`src/rtl/xbar_pkg.sv`:
```
// rtl/xbar_pkg.sv - shared crossbar types, no-grant encoding and index width helpers
package xbar_pkg;

    typedef enum logic [0:0] {
        IDLE  = 1'b0,
        GRANT = 1'b1
    } return_arb_state_t;

    function automatic int idx_w(input int n);
        return (n > 1) ? $clog2(n) : 1;
    endfunction

    function automatic int grant_w(input int slaves);
        return $clog2(slaves) + 1;
    endfunction

    function automatic int no_grant(input int slaves);
        return slaves;
    endfunction

endpackage

```
`src/rtl/xbar_return_arbiter_if.sv`:
```
// rtl/xbar_return_arbiter_if.sv - return-path arbiter request/grant bundle
interface xbar_return_arbiter_if
    import xbar_pkg::*;
#(
    parameter int masters = 2,
    parameter int slaves  = 2
);
    localparam int MW = idx_w(masters);
    localparam int GW = grant_w(slaves);

    logic          slave_fifo_empty  [0:slaves-1];
    logic [MW-1:0] slave_dest_master [0:slaves-1];
    logic          slave_front_last  [0:slaves-1];
    logic          master_fifo_full;
    logic [GW-1:0] grant_slave_number;
    logic          push_to_fifo;
    logic          grant_valid;

    modport slave (
        input  slave_fifo_empty, slave_dest_master, slave_front_last, master_fifo_full,
        output grant_slave_number, push_to_fifo, grant_valid
    );

    modport master (
        output slave_fifo_empty, slave_dest_master, slave_front_last, master_fifo_full,
        input  grant_slave_number, push_to_fifo, grant_valid
    );

endinterface

```
`src/rtl/xbar_return_arbiter_rr_picker.sv`:
```
// rtl/xbar_return_arbiter_rr_picker.sv - first-set search over a request vector from a start index
module rr_picker #(
    parameter int N  = 2,
    parameter int SW = 1
) (
    input  logic [N-1:0]  req,
    input  logic [SW-1:0] start,
    output logic [SW-1:0] winner,
    output logic          hit
);
    logic [SW-1:0] idx;

    // Walk the ring from the far end back so the position nearest start wins.
    always_comb begin
        winner = '0;
        idx    = '0;
        for (int i = N - 1; i >= 0; i--) begin
            idx = start + SW'(i);
            if (req[idx]) begin
                winner = idx;
            end
        end
    end

    assign hit = |req;

endmodule

```
`src/rtl/xbar_return_arbiter.sv`:
```
// rtl/xbar_return_arbiter.sv - per-master round-robin return arbiter for R/B channels
// Define XBAR_RETURN_BURST_LOCK_EN to hold the grant until the LAST beat is pushed.
module xbar_return_arbiter
    import xbar_pkg::*;
#(
    parameter int masters            = 2,
    parameter int slaves             = 2,
    parameter int i_am_master_number = 0
) (
    input  logic                 ACLK,
    input  logic                 ARESET,
    xbar_return_arbiter_if.slave bus
);
    localparam int SW = idx_w(slaves);
    localparam int GW = grant_w(slaves);
    localparam int MW = idx_w(masters);
    localparam logic [GW-1:0] NO_GRANT = GW'(no_grant(slaves));
    localparam logic [MW-1:0] MY_ID    = MW'(i_am_master_number);
    localparam logic [0:0]    ST_IDLE  = IDLE;
    localparam logic [0:0]    ST_GRANT = GRANT;
`ifdef XBAR_RETURN_BURST_LOCK_EN
    localparam logic LOCK_EN = 1'b1;
`else
    localparam logic LOCK_EN = 1'b0;
`endif

    logic [0:0]        state_q, state_d;
    logic [GW-1:0]     grant_q, grant_d;
    logic [SW-1:0]     rr_ptr_q, rr_ptr_d;
    logic              beat_seen_q, beat_seen_d;

    logic [slaves-1:0] req;
    logic [slaves-1:0] pick_req;
    logic [SW-1:0]     pick_start;
    logic [SW-1:0]     pick_idx;
    logic              pick_hit;
    logic [SW-1:0]     g_idx;
    logic              g_req;
    logic              g_last;
    logic              push;
    logic              release_grant;

    always_comb begin
        req = '0;
        for (int s = 0; s < slaves; s++) begin
            req[s] = ~bus.slave_fifo_empty[s] & (bus.slave_dest_master[s] == MY_ID);
        end
    end

    assign g_idx         = grant_q[SW-1:0];
    assign g_req         = (state_q == ST_GRANT) & req[g_idx];
    assign g_last        = bus.slave_front_last[g_idx];
    assign push          = g_req & ~bus.master_fifo_full;
    assign release_grant = push & (g_last | ~LOCK_EN);

    // One picker serves both the idle pick and the back-to-back handover,
    // which excludes the slave currently being released.
    always_comb begin
        pick_req   = req;
        pick_start = rr_ptr_q + SW'(1);
        if (state_q == ST_GRANT) begin
            pick_req[g_idx] = 1'b0;
            pick_start      = g_idx + SW'(1);
        end
    end

    rr_picker #(
        .N  (slaves),
        .SW (SW)
    ) u_picker (
        .req    (pick_req),
        .start  (pick_start),
        .winner (pick_idx),
        .hit    (pick_hit)
    );

    always_comb begin
        state_d     = state_q;
        grant_d     = grant_q;
        rr_ptr_d    = rr_ptr_q;
        beat_seen_d = beat_seen_q;
        case (state_q)
            ST_IDLE: begin
                grant_d = NO_GRANT;
                if (pick_hit) begin
                    state_d     = ST_GRANT;
                    grant_d     = {1'b0, pick_idx};
                    beat_seen_d = 1'b0;
                end
            end
            default: begin
                if (push) begin
                    beat_seen_d = 1'b1;
                end
                if (release_grant) begin
                    rr_ptr_d    = g_idx;
                    beat_seen_d = 1'b0;
                    if (pick_hit) begin
                        grant_d = {1'b0, pick_idx};
                    end else begin
                        state_d = ST_IDLE;
                        grant_d = NO_GRANT;
                    end
                end else if (!g_req && (!beat_seen_q || !LOCK_EN)) begin
                    // Front entry vanished or retargeted before any beat moved.
                    state_d     = ST_IDLE;
                    grant_d     = NO_GRANT;
                    beat_seen_d = 1'b0;
                end
            end
        endcase
    end

    always_ff @(posedge ACLK or posedge ARESET) begin
        if (ARESET) begin
            state_q     <= ST_IDLE;
            grant_q     <= NO_GRANT;
            rr_ptr_q    <= SW'(slaves - 1);
            beat_seen_q <= 1'b0;
        end else begin
            state_q     <= state_d;
            grant_q     <= grant_d;
            rr_ptr_q    <= rr_ptr_d;
            beat_seen_q <= beat_seen_d;
        end
    end

    assign bus.grant_slave_number = grant_q;
    assign bus.push_to_fifo       = push;
    assign bus.grant_valid        = (grant_q != NO_GRANT);

endmodule

```
`src/flat_wrapper.sv`:
```
// flat-port wrapper written by rule: the top's interface ports become plain ports
module xbar_return_arbiter_flat import xbar_pkg::*;
#(
    parameter int masters            = 2,
    parameter int slaves             = 2,
    parameter int i_am_master_number = 0
)
  (ACLK, ARESET, bus_slave_fifo_empty, bus_slave_dest_master, bus_slave_front_last, bus_master_fifo_full, bus_grant_slave_number, bus_push_to_fifo, bus_grant_valid);
  xbar_return_arbiter_if #(.masters(masters), .slaves(slaves)) bus_i ();
  input  logic ACLK;
  input  logic ARESET;
  input wire logic [$bits(bus_i.slave_fifo_empty)-1:0] bus_slave_fifo_empty;
  input wire logic [$bits(bus_i.slave_dest_master)-1:0] bus_slave_dest_master;
  input wire logic [$bits(bus_i.slave_front_last)-1:0] bus_slave_front_last;
  input wire logic [$bits(bus_i.master_fifo_full)-1:0] bus_master_fifo_full;
  output wire logic [$bits(bus_i.grant_slave_number)-1:0] bus_grant_slave_number;
  output wire logic [$bits(bus_i.push_to_fifo)-1:0] bus_push_to_fifo;
  output wire logic [$bits(bus_i.grant_valid)-1:0] bus_grant_valid;
  assign bus_i.slave_fifo_empty = {>>{bus_slave_fifo_empty}};
  assign bus_i.slave_dest_master = {>>{bus_slave_dest_master}};
  assign bus_i.slave_front_last = {>>{bus_slave_front_last}};
  assign bus_i.master_fifo_full = bus_master_fifo_full;
  assign bus_grant_slave_number = bus_i.grant_slave_number;
  assign bus_push_to_fifo = bus_i.push_to_fifo;
  assign bus_grant_valid = bus_i.grant_valid;
  xbar_return_arbiter #(.masters(masters), .slaves(slaves), .i_am_master_number(i_am_master_number)) u_core (.ACLK(ACLK), .ARESET(ARESET), .bus(bus_i));
endmodule
```
`config.mk`:
```
export PLATFORM = asap7
export DESIGN_NAME = xbar_return_arbiter_flat
export DESIGN_NICKNAME = d
export VERILOG_FILES = /design/src/rtl/xbar_pkg.sv /design/src/rtl/xbar_return_arbiter_if.sv /design/src/rtl/xbar_return_arbiter_rr_picker.sv /design/src/rtl/xbar_return_arbiter.sv /design/src/flat_wrapper.sv
export SDC_FILE = /design/constraint.sdc
export NUM_CORES = 1
export LEC_CHECK = 0
export ABC_AREA = 1
export BUFFER_PORTS_ARGS = -buffer_cell BUFx2_ASAP7_75t_R
export CAP_MARGIN = 20
export CORE_AREA = 1 1 5.1 5.3
export CORNER = TC
export CTS_CLUSTER_DIAMETER = 50
export DETAILED_ROUTE_END_ITERATION = 8
export DIE_AREA = 0 0 6.1 6.3
export HOLD_SLACK_MARGIN = 12.0
export PLACE_DENSITY = 0.69
export SLEW_MARGIN = 20
export SYNTH_ARGS = -nofsm -noshare
export SYNTH_HDL_FRONTEND = slang
export SYNTH_SLANG_ARGS = --single-unit
```
`constraint.sdc`:
```
# times in ps, capacitances in fF
create_clock -name ACLK -period 180 [get_ports ACLK]
set_input_delay 27 -clock ACLK [delete_from_list [all_inputs] [get_ports ACLK]]
set_output_delay 27 -clock ACLK [all_outputs]
set_load 0.5 [all_outputs]
```
== Word level (Yosys, flattened, before mapping) ==
Index checks and enable logic that the tools add are counted.
Word-level totals
  flip-flop bits (word level): 4
  input bits: 9
  output and inout port bits: 4
  word-level logic and storage cells: 46
Operators by class
  add/sub/neg operators: 3
  $lt $le $gt $ge: 4
  equality and inequality tests: 2
  mux-type cells: 20
  bitwise logic cells: 11
  reductions and logical operators: 3
Operators with widths (number)
  $mux 1: 14
  $mux 2: 5
  $lt 1x2->1 const B: 3
  $not 1->1: 5
  $and 1x1->1: 4
  $add 1x1->1 const B: 3
  $ne 3x3->1 const B: 1
  $and 2x2->2: 1
  $ne 2x2->1 const B: 1
  $not 2->2: 1
  $reduce_and 2->1: 1
  $reduce_or 2->1: 1
  $demux 1 s1: 1
  $ge 1x1->1 const B: 1
  $logic_and 1x1->1: 1

== Logic depth before layout (Yosys ltp) ==
Gate-level depths: netlist of the first run.
  depth in word-level cells: 14
  gate-level depth with buffers: 7
  depth with buffers taken out: 6

== Hierarchy ==
A second synthesis of the first run with hierarchy kept.
Second synthesis, totals
  cells, all modules: 44
  area total of the unflattened synthesis: 5.511 sq um
By module, submodules not included
  xbar_return_arbiter: times used 1, cells an instance 40, area an instance 5.205 sq um, seq. area each 1.516 sq um
  rr_picker: times used 1, cells an instance 4, area an instance 0.306 sq um, seq. area each 0.000 sq um

== Worst setup path before layout of the first run ==
OpenSTA, ideal clock, no wires.
  path kind: flip-flop to flip-flop
  start: register u_core.grant_q[0] (netlist: u_core.bus.grant_slave_number[0])
  end: register u_core.rr_ptr_q
  setup time: 24.8 ps
  data arrival time: 174.4 ps
  required time: 155.2 ps
  slack: -19.2 ps
  stages on the path, launching flop included: 7
  path buffers: 1
  clock period less this slack: 199.2 ps
  cells stage by stage: DFFASRHQNx1 BUFx12f NOR2x1 NAND2x1 AOI21x1 NOR2x1 AOI21x1
On the way
  longest elaborated chain between the ends: 5
RTL lines
  start: declaration: line xbar_return_arbiter.sv:28  | logic [GW-1:0] grant_q, grant_d;
  start signal: assignment: line xbar_return_arbiter.sv:122  | grant_q <= grant_d;
  $mux 1 (not written as such) (2 in series): line xbar_return_arbiter.sv:51  | assign g_req = (state_q == ST_GRANT) & req[g_idx];
  $and 1x1->1: line xbar_return_arbiter.sv:51
  $and 1x1->1: line xbar_return_arbiter.sv:53  | assign push = g_req & ~bus.master_fifo_full;
  named net bus_push_to_fifo: line flat_wrapper.sv:17  | output wire logic [$bits(bus_i.push_to_fifo)-1:0] bus_push_to_fifo;
  $reduce_and 2->1 (no line)
  end signal: assignment: line xbar_return_arbiter.sv:118  | rr_ptr_q <= SW'(slaves - 1);
  end signal: assignment: line xbar_return_arbiter.sv:123  | rr_ptr_q <= rr_ptr_d;
  end: declaration: line xbar_return_arbiter.sv:29  | logic [SW-1:0] rr_ptr_q, rr_ptr_d;
The timed path passes the listed nets, and every way through them passes these cells. The select of a mux whose other input is x is not followed.
A chain may end at the register's enable or synchronous reset.

== Worst setup path in the final report of the first run ==
  start: register u_core.grant_q[0] (netlist: u_core.bus.grant_slave_number[0])
  end: output bus_push_to_fifo
On the way
  longest elaborated chain between the ends: 4
RTL lines (line)
  $mux 1 (not written as such) (2 in series): xbar_return_arbiter.sv:51
  $and 1x1->1: xbar_return_arbiter.sv:51
  $and 1x1->1: xbar_return_arbiter.sv:53
  end: declaration: flat_wrapper.sv:17
Every way passes these cells. The select of a mux whose other input is x is not followed.

==> results of run 1 <==
-- critical path, stage by stage (launching register included) --
cell	delay [ps]
DFFASRHQNx1	58
BUFx6f	26
INVx8	9
NOR2x2	10
NAND2x2	12
AOI21x1	13
BUFx3	19
-- kinds of logic (layout without fill, tap and decap cells) --
group | after synthesis | after routing | synth area share, %
AO/OA/AOI/OAI | 8 | 8 | 17.3
buffers and inverters | 11 | 35 | 16.7
flip-flops | 4 | 4 | 28.0
other | 1 | 4 | 0.809
AND/OR/NAND/NOR | 19 | 19 | 37.2
-- power groups by stage --
stage / sequential [mW] / combinational [mW] / clock, mW
4_1_cts: 0.0342 / 0.0574 / 0.0266
5_1_grt: 0.0345 / 0.0607 / 0.0279
2_1_floorplan: 0.0339 / 0.0386 / 0
6_report: 0.0341 / 0.0571 / 0.0263
3_3_place_gp: 0.0343 / 0.0516 / 0
3_5_place_dp: 0.0345 / 0.0520 / 0
-- path summary, 6_finish.rpt --
path	from	to	cells after the start	slack [ps]
max in group asynchronous	ARESET	u_core.rr_ptr_q	3	133
worst max register to register	u_core.bus.grant_slave_number[0]	u_core.state_q	8	-18
worst min register to register	u_core.bus.grant_slave_number[1]	u_core.bus.grant_slave_number[1]	3	74
min in group ACLK	bus_master_fifo_full	u_core.bus.grant_slave_number[1]	4	30
worst min-delay path	ARESET	u_core.state_q	3	16
worst max-delay path	u_core.bus.grant_slave_number[0]	bus_push_to_fifo	6	-30
-- state kept, by name, summed over array words and instances, names as in the netlist --
| register | cells |
|---|---|
| u_core.bus.grant_slave_number | 2 |
| u_core.rr_ptr_q | 1 |
| u_core.state_q | 1 |
-- cell usage after synthesis (all sizes together) --
library cell,instances,area (um2)
AND2,1,0.0875
AND4,1,0.102
AOI22,1,0.146
NOR3,3,0.481
NAND2,7,0.671
OAI21,2,0.233
AO21,1,0.0875
BUF,2,0.408
DFFASRHQN,4,1.52
INV,9,0.496
TIEHI,1,0.0437
NOR2,7,0.671
AOI21,4,0.467
-- per-stage QoR --
stage	setup slack [ps]	util, %
4_1_cts	-31.3	50.8
3_3_place_gp	-19.0	46.2
3_5_place_dp	-22.1	46.2
6_report	-30.2	50.8
5_1_grt	-36.9	50.8
2_1_floorplan	-14.7	-
-- layer usage --
metal	track usage (%)	routed length (um)	share of wire, %
M3	7.73	47	51
M6	0	0	0
M7	0	0	0
M2	6.06	30	32
M4	1.15	8	8.6
M5	3.48	6	6.5
-- layout make-up --
type / count / area share, %
Timing Repair Buffer: 23 / 23.8
Tap cell: 30 / 10.5
Clock buffer: 3 / 2.63
Multi-Input combinational cell: 27 / 36.8
Tie cell: 4 / 2.10
Inverter: 9 / 5.95
Sequential cell: 4 / 18.2
-- timing repair --
item,4_1_cts,5_1_grt
gates resized for setup,1,0
hold buffers,1,0
gates cloned,0,0
pin swaps,5,1
setup buffers,5,0
hold endpoints to repair,4,0
setup endpoints to repair,7,7
==> metrics.txt, run 1 <==
DRC viols 0; first-pass GRT wire length 174 um; IO Pins 13; WHS 16.3 ps; worst slew pin tran 40.2 ps; fin crit period 210 ps; Initial Util 33.0%; Final period util 117%; Warnings, synthesis 1; Max Cap Violations 0; Die ar. 38.4 um2; CTS tree built; largest net degree at the start of global routing 5; RSZ-0062 raised after global routing true; clock slew at reported path FFs 9 ps; violated checks negative setup slack; CP max FO 4; Req. time, crit path about 150 ps; critical path launch point type register; Max-slew headroom 87.4%; area of the multi-input gates between 3 and 4 um2; Worst Skew 1.06 ps; Seq/Total Area, Yosys ~28%; cell count after synthesis 43; most frequent cells in the layout 13 x BUFx2, 11 x BUFx3, 8 x INVx1; GPL Wtd Cong roughly 0.46; CTS buffer count 3; Mean Syn Cell Area 0.126 um2; run status finished, violations left; fin cells 100; Peak VDD IR 3560 uV; Lkg Pwr 6.58 nW; Synth cell types 17; fraction of layout instances using a drive strength above 1 45.7%; Power Density roughly 14000 nW/um2; drt first pass iters 2; Final Max Slew Viols 0; core area 16.4 um2; Nets 81; vias after detailed routing 421; antenna-violating nets left 0; Sw Ratio 36.2%; setup TNS -143 ps; Design Power 0.117 mW; Antenna Diode Count 0; Synth Register Bits 4; Flop pwr share 29.0%; Max Fclk 4760 MHz; Area after DPL 7.58 um2; number of H-tree levels 1; Via density 4.21; vias in the first global route 470; CP Capture Type output pin; row count 15; Sinks on Clock Net 4; final worst-path setup slack -30.2 ps; Final setup viols 7; DR iter-0 viols 11; post-DR wirelength/cell ~0.93 um; Die X slightly above 6 um; FF+latch area 1.52 um2; HPWL Detailed just under 80 um; Clk pwr share 22.4%; grt ovf 0; Die H about 6.3 um; Root Driver BUFx2; CP Class register to output pin; WP data arrival 183 ps; Clock Tree Buf Depth 2; post-route cell area 8.33 um2; area grow syn2layout 53.9%; Combinational Power Share about half; Post-Syn Area 5.41 um2; Final Hold Vio Count 0; Hold WC Path Type input pin to async pin; Pint around 0.075 mW; final wirelength approximately 93 um; Port Buf Inserts 10; Placed Cells 91; commonest non-fill, non-tap cell in the layout BUFx2; Layout fillers 106; Clk Latency, worst-skew pair roughly 34 ps; net switching power 0.0425 mW; GRT Util Overall 3.77%
No activity file was read; power rests on OpenSTA's default activity.
==> run 2, diff against run 1 <==
- PLACE_DENSITY: 0.69 -> 0.7
- SYNTH_HIERARCHICAL: unset -> 1
- SYNTH_MINIMUM_KEEP_SIZE: unset -> 0
==> run 2 against run 1 <==
  * Combinational power increased by 27%
  * Critical path depth up 2
  * Wire length rose by 32%
  * Clock power rose by 3%
  * Final area is 18% higher
  * Sequential cell count is the same
  * Critical path type unchanged
  * Worst hold slack got worse by 0.21 ps
  * Synthesized area rose by 1.9%
  * First-iteration DRC count decreased by 82%
  * The run still ends with negative setup slack unresolved
  * Register-to-register slack got worse by 39 ps
  * Clock skew rose by 0.50 ps
==> metrics.txt, run 2 <==
post-layout util 60.1% (was 50.8%); compound-cell area share of the yosys netlist 27.8% (was 17.3%); crit-path max cell delay 63 ps (was 58 ps); Combinational Power Share 52.8% (was 48.6%); CP max FO 3 (was 4); Stages on worst setup path 8 (was 6); IO Pins 13 (unchanged); Warnings, synthesis 34 (was 1); DR iter-0 viols 2 (was 11); worst slew pin tran 46.7 ps (was 40.2 ps); Placed Cells 103 (was 91); Sinks on Clock Net 4 (unchanged); WP data arrival 212 ps (was 183 ps); GPL Wtd Cong 0.469 (was 0.457); Die H 6.30 um (unchanged); Antenna Diode Count 0 (unchanged); CP Class register to output pin (unchanged); Worst Skew 1.57 ps (was 1.06 ps); Reg2Reg Depth 7 (was 8); post-DR wirelength/cell 1.09 um (was 0.930 um); Final Hold Vio Count 0 (unchanged); Power Density 14000 nW/um2 (was 14100 nW/um2); Peak VDD IR 3590 uV (was 3560 uV); fin cells 113 (was 100); Clk Latency, worst-skew pair 34 ps (about the same); Final period util 133% (was 117%); Max Cap Violations 0 (unchanged); cell family with most CP delay buffers and inverters (was flip-flops); Clk pwr share 19.6% (was 22.4%); main flop type after synthesis DFFASRHQNx1 (unchanged); Synth async-reset ratio 100% (unchanged); Hold WC Path Type input pin to async pin (unchanged); core area 16.4 um2 (unchanged); largest net degree at the start of global routing 6 (was 5); Initial Util 33.6% (was 33.0%); net switching power 0.0483 mW (was 0.0425 mW); Lkg Pwr 10.1 nW (was 6.58 nW); Die X 6.10 um (unchanged); WHS 16.1 ps (was 16.3 ps); cell count after synthesis 44 (was 43); critical path launch point type register (unchanged); vias after detailed routing 518 (was 421); Req. time, crit path 153 ps (about the same); Mean Syn Cell Area 0.125 um2 (was 0.126 um2); Crit path buffers/inverters 5 (was 3); HPWL Detailed 96 um (was 78.3 um); xor/xnor cell area share of the yosys netlist 0% (unchanged); Crit-path slowest cell DFFASRHQNx1 (unchanged); Max-slew headroom 85.4% (was 87.4%); Synth cell types 18 (was 17); Root Driver BUFx2 (unchanged); Flop pwr share 27.6% (was 29.0%); area leader, netlist DFFASRHQNx1 (unchanged); DRC viols 0 (unchanged); most common library cells after synthesis 6 x INVx1, 6 x NAND2x1, 6 x OAI21x1 (was 8 x INVx1, 6 x NAND2x1, 6 x NOR2x1); antenna-violating nets left 0 (unchanged); most frequent cells in the layout 20 x BUFx3, 12 x BUFx2, 6 x OAI21x1 (was 13 x BUFx2, 11 x BUFx3, 8 x INVx1); vias in the first global route 534 (was 470); grt ovf 0 (unchanged); Sw Ratio 35.1% (was 36.2%); Final setup viols 6 (was 7); clock slew at reported path FFs 9 ps (about the same); Final Max Slew Viols 0 (unchanged); CTS tree built (unchanged); max reg flops 2 (unchanged); Port Buf Inserts 10 (unchanged); Seq/Total Area, Yosys 27.5% (was 28.0%); row count 15 (unchanged); Nets 94 (was 81); Max Fclk 4180 MHz (was 4760 MHz); area grow syn2layout 78.8% (was 53.9%); CP Capture Type output pin (unchanged); final wirelength 123 um (was 93 um); GRT Util Overall 4.46% (was 3.77%); commonest non-fill, non-tap cell in the layout BUFx3 (was BUFx2); top cells by area, synth DFFASRHQNx1 28%, OAI21x1 13%, NAND2x1 9.5%, AOI21x1 6.3%, NAND3x1 5.8% (was DFFASRHQNx1 28%, NAND2x1 9.7%, NOR2x1 9.7%, NOR3x1 8.9%, AOI21x1 8.6%); CTS buffer count 3 (unchanged); Adder-Cell Fraction of Synth Area 0% (unchanged); fraction of layout instances using a drive strength above 1 60.2% (was 45.7%); drt first pass iters 2 (unchanged); largest family of logic cells by synthesized area compound AO/OA/AOI/OAI gates (was simple AND/OR/NAND/NOR gates); final worst-path setup slack -59.1 ps (was -30.2 ps); Die ar. 38.4 um2 (unchanged); RSZ-0062 raised after global routing true (unchanged); simple-gate share of the synthesized area 26.2% (was 37.2%); Yosys top cell area share 27.5% (was 28.0%); fin crit period 239 ps (was 210 ps); violated checks negative setup slack (unchanged); Clock Tree Buf Depth 2 (unchanged); number of H-tree levels 1 (unchanged); Via density 4.58 (was 4.21); first-pass GRT wire length 207 um (was 174 um); Pint 0.0893 mW (was 0.0749 mW); CP Cell Sequence BUFx6f > INVx11 > BUFx12f > NAND2x2 > AOI21x1 > NAND2x1 > INVx1 > BUFx3 (was BUFx6f > INVx8 > NOR2x2 > NAND2x2 > AOI21x1 > BUFx3); Synth Register Bits 4 (unchanged); Post-Syn Area 5.51 um2 (was 5.41 um2); Post-Place Worst Slack -41.2 ps (was -22.1 ps); run status finished, violations left (unchanged)
run 2: worst register-to-register path: cells and delay by family (launching register included):
family	cells	stage delay, ps
compound gates	4	77
buf+inv	2	51
flops	1	63
simple gates	1	26
run 2: path summary, 6_finish.rpt:
check / startpoint / slack [ps] / endpoint
setup / recovery: u_core/bus.grant_slave_number[0] / -59 / bus_push_to_fifo
hold / removal: ARESET / 16 / u_core/state_q
setup reg to reg: u_core/bus.grant_slave_number[0] / -57 / u_core/bus.grant_slave_number[1]
hold reg to reg: u_core/bus.grant_slave_number[1] / 57 / u_core/bus.grant_slave_number[1]
max in group asynchronous: ARESET / 135 / u_core/bus.grant_slave_number[1]
min in group ACLK: bus_master_fifo_full / 27 / u_core/bus.grant_slave_number[1]
run 2: cell type report:
class | count | area, um2
clock buffer | 3 | 0.219
fill | 92 | 6.55
multi-input combinational | 28 | 3.09
tie | 4 | 0.175
timing repair buffer | 35 | 3.40
inverter | 9 | 0.583
tap | 30 | 0.875
sequential | 4 | 1.52
run 2: cells by family (layout without fill, tap and decap cells):
family | count (synthesis) | in the layout
DFF | 4 | 4
AOI/OAI and AO/OA | 14 | 14
and+or+nand+nor | 14 | 14
other | 1 | 4
buffers and inverters | 11 | 47
run 2: metrics by stage:
stage | total power [mW] | area, um2 | setup TNS, ps
after floorplan | 0.0796 | 5.63 | -101
after global placement | 0.102 | 8.66 | -159
after detailed placement | 0.102 | 8.66 | -175
after CTS | 0.135 | 9.75 | -258
after global routing | 0.142 | 9.86 | -303
final | 0.138 | 9.86 | -259
run 2: layer usage:
layer | GRT usage, % | wire length (um)
M2 | 7.79 | 36
M3 | 9.11 | 64
M4 | 2.18 | 11
M5 | 2.72 | 11
M6 | 0 | 0
M7 | 0 | 0
run 2: power by group through the flow:
stage	sequential (mW)	clock (mW)	combinational, mW
final	0.0379	0.0270	0.0727
after detailed placement	0.0384	0	0.0637
after global routing	0.0385	0.0278	0.0757
after global placement	0.0381	0	0.0635
after floorplan	0.0382	0	0.0414
after CTS	0.0381	0.0271	0.0703
run 2: timing repair:
action / in CTS / in global routing
endpoints found under the setup margin: 6 / 7
hold endpoints to repair: 4 / 0
setup buffers: 5 / 2
pin swaps: 4 / 1
hold buffers: 1 / 0
gates resized for setup: 8 / 1
